--- src/rtl/demux_rr_if.sv ---
// ----------------------------------------------------------------------------
// demux_rr_if
//   Bundles the upstream word handshake and the per-lane downstream bus of the
//   1:N round-robin demultiplexer.
//
//   Signals
//     data_in   [DATA_W]        upstream word
//     valid_in                  upstream word present this cycle
//     ready_out                 at least one lane can take a word
//     pause_in  [N_OUT]         per-lane "do not deliver" request
//     data_out  [N_OUT*DATA_W]  flattened lanes, lane i at [i*DATA_W +: DATA_W]
//     valid_out [N_OUT]         one-hot (or zero) per-lane delivery strobe
//     sel_out   [PTR_W]         next preferred lane
//     word_cnt  [16]            saturating count of accepted words
//
//   Modports
//     master : upstream producer plus downstream consumers (drives inputs)
//     slave  : the demultiplexer itself
// ----------------------------------------------------------------------------
interface demux_rr_if #(
    parameter int DATA_W = 8,
    parameter int N_OUT  = 2
);
    localparam int PTR_W = (N_OUT > 2) ? $clog2(N_OUT) : 1;

    logic [DATA_W-1:0]       data_in;
    logic                    valid_in;
    logic                    ready_out;
    logic [N_OUT-1:0]        pause_in;
    logic [N_OUT*DATA_W-1:0] data_out;
    logic [N_OUT-1:0]        valid_out;
    logic [PTR_W-1:0]        sel_out;
    logic [15:0]             word_cnt;

    modport master (
        output data_in, valid_in, pause_in,
        input  ready_out, data_out, valid_out, sel_out, word_cnt
    );

    modport slave (
        input  data_in, valid_in, pause_in,
        output ready_out, data_out, valid_out, sel_out, word_cnt
    );
endinterface

--- src/rtl/demux_rr.sv ---
// ----------------------------------------------------------------------------
// demux_rr
//   Parametrised 1:N round-robin demultiplexer. Consecutive accepted words go
//   to lanes in cyclic order starting from the pointer; paused lanes are
//   skipped, and upstream sees ready_out low only when every lane is paused.
//   Lane data, strobes, pointer and word counter are all registered
//   (latency 1 cycle).
//
//   Ports
//     clk      rising-edge clock
//     reset_L  asynchronous active-low reset
//     bus      demux_rr_if.slave (handshake, pause, lane outputs, status)
// ----------------------------------------------------------------------------
module demux_rr #(
    parameter int DATA_W = 8,
    parameter int N_OUT  = 2
) (
    input logic       clk,
    input logic       reset_L,
    demux_rr_if.slave bus
);
    localparam int               PTR_W = (N_OUT > 2) ? $clog2(N_OUT) : 1;
    localparam logic [PTR_W-1:0] LAST  = PTR_W'(N_OUT - 1);

    logic [N_OUT-1:0][DATA_W-1:0] r_data;
    logic [N_OUT-1:0]             r_valid;
    logic [PTR_W-1:0]             r_sel;
    logic [15:0]                  r_cnt;

    logic                         w_ready;
    logic                         w_xfer;
    logic                         w_found;
    logic [PTR_W-1:0]             w_dest;
    logic [PTR_W:0]               w_idx;

    assign w_ready = reset_L & ~(&bus.pause_in);
    assign w_xfer  = bus.valid_in & w_ready;

    // First unpaused lane searching upward from the pointer with wrap.
    // The extra index bit holds sel+k before folding it back below N_OUT,
    // which keeps the search correct for non-power-of-two lane counts.
    always_comb begin
        w_found = 1'b0;
        w_dest  = '0;
        w_idx   = '0;
        for (int unsigned k = 0; k < N_OUT; k++) begin
            w_idx = {1'b0, r_sel} + (PTR_W+1)'(k);
            if (w_idx >= (PTR_W+1)'(N_OUT)) begin
                w_idx = w_idx - (PTR_W+1)'(N_OUT);
            end
            if (!w_found && !bus.pause_in[w_idx[PTR_W-1:0]]) begin
                w_found = 1'b1;
                w_dest  = w_idx[PTR_W-1:0];
            end
        end
    end

    always_ff @(posedge clk or negedge reset_L) begin
        if (!reset_L) begin
            r_data  <= '0;
            r_valid <= '0;
            r_sel   <= '0;
            r_cnt   <= '0;
        end else if (w_xfer) begin
            r_data[w_dest] <= bus.data_in;
            r_valid        <= {{(N_OUT-1){1'b0}}, 1'b1} << w_dest;
            r_sel          <= (w_dest == LAST) ? '0 : w_dest + 1'b1;
            if (r_cnt != 16'hFFFF) begin
                r_cnt <= r_cnt + 16'd1;
            end
        end else begin
            // Lane data holds; only the strobe drops.
            r_valid <= '0;
        end
    end

    assign bus.ready_out = w_ready;
    assign bus.data_out  = r_data;
    assign bus.valid_out = r_valid;
    assign bus.sel_out   = r_sel;
    assign bus.word_cnt  = r_cnt;
endmodule
--- src/flat_wrapper.sv ---
// flat-port wrapper written by rule: the top's interface ports become plain ports
module demux_rr_flat 
#(
    parameter int DATA_W = 8,
    parameter int N_OUT  = 2
)
  (clk, reset_L, bus_data_in, bus_valid_in, bus_pause_in, bus_ready_out, bus_data_out, bus_valid_out, bus_sel_out, bus_word_cnt);
  demux_rr_if #(.DATA_W(DATA_W), .N_OUT(N_OUT)) bus_i ();
  input logic clk;
  input logic reset_L;
  input wire logic [$bits(bus_i.data_in)-1:0] bus_data_in;
  input wire logic [$bits(bus_i.valid_in)-1:0] bus_valid_in;
  input wire logic [$bits(bus_i.pause_in)-1:0] bus_pause_in;
  output wire logic [$bits(bus_i.ready_out)-1:0] bus_ready_out;
  output wire logic [$bits(bus_i.data_out)-1:0] bus_data_out;
  output wire logic [$bits(bus_i.valid_out)-1:0] bus_valid_out;
  output wire logic [$bits(bus_i.sel_out)-1:0] bus_sel_out;
  output wire logic [$bits(bus_i.word_cnt)-1:0] bus_word_cnt;
  assign bus_i.data_in = bus_data_in;
  assign bus_i.valid_in = bus_valid_in;
  assign bus_i.pause_in = bus_pause_in;
  assign bus_ready_out = bus_i.ready_out;
  assign bus_data_out = bus_i.data_out;
  assign bus_valid_out = bus_i.valid_out;
  assign bus_sel_out = bus_i.sel_out;
  assign bus_word_cnt = bus_i.word_cnt;
  demux_rr #(.DATA_W(DATA_W), .N_OUT(N_OUT)) u_core (.clk(clk), .reset_L(reset_L), .bus(bus_i));
endmodule
--- config.mk ---
export PLATFORM = ihp-sg13g2
export DESIGN_NAME = demux_rr_flat
export DESIGN_NICKNAME = d
export VERILOG_FILES = /design/src/rtl/demux_rr_if.sv /design/src/rtl/demux_rr.sv /design/src/flat_wrapper.sv
export SDC_FILE = /design/constraint.sdc
export NUM_CORES = 1
export LEC_CHECK = 0
export ABC_AREA = 1
export ABC_CLOCK_PERIOD_IN_PS = 1540
export BUFFER_PORTS_ARGS = -buffer_cell sg13g2_buf_1
export CAP_MARGIN = 40
export CORE_MARGIN = 20
export CORE_UTILIZATION = 47
export DETAILED_ROUTE_END_ITERATION = 7
export PLACE_DENSITY = 0.77
export SLEW_MARGIN = 20
export SYNTH_ARGS = -nofsm -noshare
export SYNTH_HDL_FRONTEND = slang
export SYNTH_SLANG_ARGS = --single-unit
export TNS_END_PERCENT = 30
--- constraint.sdc ---
create_clock -name clk -period 1.54 [get_ports clk]
set_input_delay 0.462 -clock clk [delete_from_list [all_inputs] [get_ports clk]]
set_output_delay 0.462 -clock clk [all_outputs]
set_load 0.005 [all_outputs]
==> results of run 1 <==
routing by layer:
metal   vias up  global-route usage  wire length, um  share of wire
Metal1      797                   -                -              -
Metal2      631               0.145             3100           0.52
Metal3       33               0.101             2730           0.46
Metal4        0            0.000340              143          0.024
Metal5        -                   0                0              0
cells by family after synthesis:
family	after synthesis
AO/OA/AOI/OAI	25
XOR/XNOR	8
buffers and inverters	27
flip-flops	35
AND/OR/NAND/NOR	82
per-stage QoR:
stage,TNS [ps],power (mW),hold WS (ps)
after global placement,0,1.74,290
after global routing,-1640,2.32,317
final,-16.9,2.20,303
after detailed placement,-210,1.75,294
after floorplan,-764,1.60,287
after CTS,0,2.21,305
synthesized netlist by cell type, drive strengths merged:
cell	n
a21oi	22
nand4	2
nor2	21
o21ai	3
dfrbpq	35
nand2	19
xnor2	5
nand3	32
buf	7
xor2	3
inv	20
nor2b	5
nor3	3
worst register-to-register path: cells and delay by family (launching register included):
| kind | cells | stage delay, ps |
|---|---|---|
| AND/OR/NAND/NOR | 10 | 1020 |
| buffers and inverters | 2 | 230 |
| flip-flops | 1 | 190 |
sequential cells by signal, summed over array words and instances (netlist names):
register,flops
u_core.bus.data_out,16
u_core.bus.sel_out,1
u_core.bus.word_cnt,16
u_core.bus.valid_out,2
worst max-delay path by stage:
stage                                       start                             endpoint  slack, ps  cells past startpoint
2_1_floorplan  u_core.bus.word_cnt[0]$_DFFE_PN0P_   u_core.bus.word_cnt[9]$_DFFE_PN0P_        -80                     10
3_3_place_gp                              reset_L  u_core.bus.word_cnt[11]$_DFFE_PN0P_         30                      9
3_5_place_dp                              reset_L  u_core.bus.word_cnt[13]$_DFFE_PN0P_        -40                      9
4_1_cts        u_core.bus.word_cnt[3]$_DFFE_PN0P_   u_core.bus.word_cnt[5]$_DFFE_PN0P_         40                     11
5_1_grt        u_core.bus.word_cnt[0]$_DFFE_PN0P_   u_core.bus.word_cnt[5]$_DFFE_PN0P_       -140                     11
6_report       u_core.bus.word_cnt[0]$_DFFE_PN0P_   u_core.bus.word_cnt[3]$_DFFE_PN0P_        -10                     12
timing repair:
action,in CTS,in global routing
resized for setup,0,7
hold buffers,0,0
setup buffers,0,9
endpoints found under the setup margin,0,14
final cells by class:
cell class	instances	area, um^2	area share
clock buffer	11	145	0.0388
multi-input combinational	115	1050	0.281
timing repair buffer	87	680	0.182
clock inverter	5	27.2	0.00728
sequential	35	1720	0.461
inverter	20	112	0.0301
where the power goes:
group / switching [mW] / total (mW) / internal [mW]
sequential: 0.0508 / 1.45 / 1.40
combinational: 0.158 / 0.296 / 0.138
clock: 0.219 / 0.457 / 0.238
total: 0.427 / 2.20 / 1.78
==> reports/results.ini, run 1 <==
[critical_path]
worstReg2RegStart=u_core.bus.word_cnt[0]$_DFFE_PN0P_
r2r_end=u_core.bus.word_cnt[3]$_DFFE_PN0P_
endpoint_kind=register
path_delay_family=simple AND/OR/NAND/NOR gates
crit_path_cell_trace=nand2_2 > nor3_2 > nand4_1 > nor3_2 > nand4_1 > buf_1 > nor2_2 > nand3_1 > nand2_2 > buf_1 > nand3_1 > nand2_1
slowest_delay_ps=190
timing.reg2reg.setup_slack_ps=-10
crit_required_ps=1650
crit_arrival_ps=1660
cp-start-kind=register
cp_max_fo=3
reg2regPathDepth=12
cp_num_buf_inv=2
critPathKind=reg -> reg
slowest_stage=dfrbpq_2

[power_and_ir_drop]
vdd_drop_max_mv=3.69
p_leak_nw=151
p_per_area_nw_per_um2=590

[global_routing]
grt_pass1_vias=1399
grt_start_max_net_pins=9
grt_pass1_wl_um=9000
grt_overflow=0
track_usage=0.0601
antenna_found_initial=0

[sta]
min_period_over_period=1.01
hold_violations=0
clock.fmax_mhz=645
slew_viol_final=0
rsz0062_at_grt=true
drv_fanout=0
period_needed_ps=1550
tightest_slew_ps=227
finalSetupViolCount=4
maxSlewHeadroom=0.909
skew_ps=2.73
fin_ws_ps=-10.8

[floorplanning]
rows=20
io_pins=49
dieArea_um2=14200
core_um2=5950
start_util=0.496
die-width_um=119
n_tap_cell=0
die_h_um=119

[placed_design]
dp.cells=248
dpl-instance-area_um2=3480
dp_hpwl_um=4530
place_ws_ps=-37.1
io_buffers=48
place.gp.congestion=0.527

[synthesis]
synth_warnings=1
synth.area.mux_share=0
synthCells=177
synth_comb_area_leader=simple AND/OR/NAND/NOR gates
synth_area_leaders=dfrbpq_1, nand3_1, a21oi_1
ys_seq_area_frac=0.581
synth_xor_xnor_area_share=0.0393
netlist.area_leader.share=0.581
syn_area_um2=2950
yosysUniqueCellTypes=16
synth_compound_area_frac=0.0768
synth.largest_area_cell=dfrbpq_1
synth_area_per_cell_um2=16.7
yosys.area_share.simple=0.238
ys_seq_elements=35
syn-num-nets=190

[job]
maxCapViolCount=0

[routing]
drt_iter0_markers=46
post_drt_via_cell_ratio=5.35
wire_per_inst_um=21.9
wl_um=5970
ant_nets=0
drc_errors=0
vias=1461
dr.pass1.iters=4

[outcome]
violations=setup timing
status=finished with violations

[final_layout]
antenna-diode-count=0
layout-drive-gt1-share=0.106
fin_area_um2=3740
nFillCells=337
layout_common_cells=buf_1, nand3_1, dfrbpq_1
nNetsFinal=281
layout.cells.non_filler=273
area_delta_synth_final_pct=26.6
final_common_cell=buf_1
post-route-util=0.628

[cts]
clockBufferDepth=2
htreeDepth=3
clk_pin_slew_ps=40
cts_made_buffers=9
clk_latency_ps=220
cts_sinks=35
cts_tree=built
root_buffer=buf_4

[hold_path]
hold_end=u_core.bus.data_out[9]$_DFFE_PN0P_
min-delay-path-class=reg -> reg
hold_path_depth=2
min_from=u_core.bus.data_out[9]$_DFFE_PN0P_

Note: power is estimated with default switching activity, not from simulation.
==> run 2: changes to the inputs <==
- ABC_AREA: 1 -> not set
- CORE_UTILIZATION: 47 -> 46
- PLACE_DENSITY: 0.77 -> 0.76
- SLEW_MARGIN: 20 -> not set
==> reports/results.ini, run 2 <==
[outcome]
status=finished, final reports clean

[cts]
clk_latency_ps=210  ; about the same
cts_made_buffers=9  ; unchanged
clockBufferDepth=2  ; unchanged
clk_pin_slew_ps=40  ; about the same
cts_setup_buffers=0  ; unchanged
root_buffer=buf_4
postCtsHoldBufs=0  ; unchanged
cts_tree=built
cts_sinks=35  ; unchanged
htreeDepth=3  ; unchanged
cts_resized=0  ; unchanged

[sta]
fin_tns_setup_ps=0  ; +16.9 ps
fin_ws_ps=209  ; +220 ps
rsz0062_at_grt=false
hold_violations=0  ; unchanged
period_needed_ps=1330  ; -220 ps
min_period_over_period=0.864  ; -0.143
skew_ps=3.29  ; +0.559 ps
timing.hold.ws_ps=297  ; -6.19 ps
tightest_slew_ps=250  ; +23.1 ps
slew_viol_final=0  ; unchanged
drv_fanout=0  ; unchanged
finalSetupViolCount=0  ; -4
clock.fmax_mhz=751  ; +17%
maxSlewHeadroom=0.900  ; -0.00921

[critical_path]
slowest_delay_ps=130  ; -60 ps
cp_num_buf_inv=2  ; unchanged
crit_path_cell_trace=buf_1 > nand2_1 > and2_1 > buf_1
slowest_stage=and2_1
r2r_end=u_core.bus.word_cnt[13]$_DFFE_PN0P_
endpoint_kind=output pin
worstReg2RegStart=u_core.bus.word_cnt[0]$_DFFE_PN0P_
cp_max_fo=4  ; +1
crit_arrival_ps=870  ; -790 ps
cpMostUsedCell=buf_1
critPathKind=in -> out
timing.reg2reg.setup_slack_ps=350  ; +360 ps
path_delay_family=simple AND/OR/NAND/NOR gates
crit_required_ps=1080  ; -570 ps
cp-start-kind=input pin
reg2regPathDepth=4  ; -8

[synthesis]
synth_area_leaders=dfrbpq_1, mux2_1, a21oi_1
syn-num-nets=139  ; -27%
ys_seq_elements=35  ; unchanged
yosysUniqueCellTypes=24  ; +8
ys_seq_area_frac=0.623  ; +0.0421
ys_top_cells_by_count=dfrbpq_1, mux2_1, a21oi_1
synth_warnings=1  ; unchanged
post-synth-top-count-cell=dfrbpq_1
synth.largest_area_cell=dfrbpq_1
synthCells=126  ; -29%
netlist.area_leader.share=0.623  ; +0.0421
syn_area_um2=2750  ; -6.8%
synth_area_per_cell_um2=21.8  ; +31%
synth_flop_cell=dfrbpq_1

[placed_design]
io_buffers=48  ; unchanged
place_ws_ps=198  ; +235 ps
dpl-instance-area_um2=3160  ; -9.1%
place.gp.congestion=0.520  ; -1.3%
dp_hpwl_um=4320  ; -4.6%
dp.cells=183  ; -26%

[final_layout]
register_area_um2=1710  ; -0.42%
nFillCells=283  ; -16%
area_delta_synth_final_pct=20.7
nNetsFinal=207  ; -26%
post-route-util=0.602  ; -0.0257
layout-drive-gt1-share=0.0609  ; -0.0453
layout.cells.non_filler=197  ; -28%
antenna-diode-count=0  ; unchanged
fin_area_um2=3320  ; -11%
layout_common_cells=buf_1, dfrbpq_1, mux2_1
multi_input_area_um2=989  ; -5.9%
final_common_cell=buf_1

[global_routing]
antenna_found_initial=0  ; unchanged
grt_overflow=0  ; unchanged
track_usage=0.0544  ; -0.00569
grt_start_max_net_pins=9  ; unchanged
grt_pass1_vias=1208  ; -14%
grt_pass1_wl_um=8100  ; -10%

[floorplanning]
n_tap_cell=0  ; unchanged
core_um2=5520  ; -7.3%
io_pins=49  ; unchanged
rows=19  ; -5.0%
dieArea_um2=13800  ; -3.2%
die_h_um=117  ; -1.6%
die-width_um=117  ; -1.6%
start_util=0.499  ; +0.00298

[job]
maxCapViolCount=0  ; unchanged

[routing]
vias=1118  ; -23%
dr.pass1.iters=3  ; -1
wl_um=5170  ; -13%
wire_per_inst_um=26.2  ; +20%
drt_iter0_markers=66  ; +43%
drc_errors=0  ; unchanged
post_drt_via_cell_ratio=5.68  ; +6.0%
ant_nets=0  ; unchanged

[power_and_ir_drop]
p_per_area_nw_per_um2=692  ; +17%
total_power_mw=2.30  ; +4.4%
vdd_drop_max_mv=4.08  ; +11%
p_leak_nw=154  ; +1.7%

[hold_path]
hold_path_depth=1  ; -1
hold_end=u_core.bus.word_cnt[10]$_DFFE_PN0P_
min_from=u_core.bus.word_cnt[10]$_DFFE_PN0P_
min-delay-path-class=reg -> reg

==> run 2: cell families (layout without fill, tap and decap cells) <==
group / after synthesis / count (layout) / synth area share
AOI/OAI and AO/OA: 14 / 14 / 0.0475
muxes: 21 / 21 / 0.138
xor gates and xnor gates: 4 / 4 / 0.0211
DFF: 35 / 35 / 0.623
and+or+nand+nor: 44 / 44 / 0.152
buffers and inverters: 8 / 79 / 0.0178
==> run 2: cell type report <==
class	instances	share of cell area
Multi-Input combinational cell	83	0.298
Sequential cell	35	0.516
Clock inverter	5	0.00819
Inverter	6	0.00983
Clock buffer	9	0.0393
Timing Repair Buffer	59	0.129
==> run 2: per-layer routing <==
| layer | up-vias | GRT usage | routed length [um] | share of wire |
|---|---|---|---|---|
| Metal5 | - | 0 | 0 | 0 |
| Metal4 | 0 | 0 | 50 | 0.0097 |
| Metal1 | 613 | - | - | - |
| Metal3 | 7 | 0.0830 | 2220 | 0.43 |
| Metal2 | 498 | 0.142 | 2900 | 0.56 |
==> run 2: worst max path at each step <==
| stage | startpoint | depth (start not counted) | slack (ps) | endpoint |
|---|---|---|---|---|
| detailed placement | reset_L | 6 | 200 | u_core.bus.data_out[13]$_DFFE_PN0P_ |
| CTS | bus_pause_in[1] | 4 | 220 | bus_ready_out |
| global route | bus_pause_in[1] | 4 | 180 | bus_ready_out |
| finish | bus_pause_in[0] | 4 | 210 | bus_ready_out |
| global placement | reset_L | 5 | 210 | u_core.bus.word_cnt[10]$_DFFE_PN0P_ |
| floorplan | bus_valid_in | 5 | 350 | u_core.bus.data_out[10]$_DFFE_PN0P_ |
==> run 2: power breakdown <==
group / switching [mW] / internal (mW)
sequential: 0.0994 / 1.48
combinational: 0.143 / 0.158
clock: 0.201 / 0.223
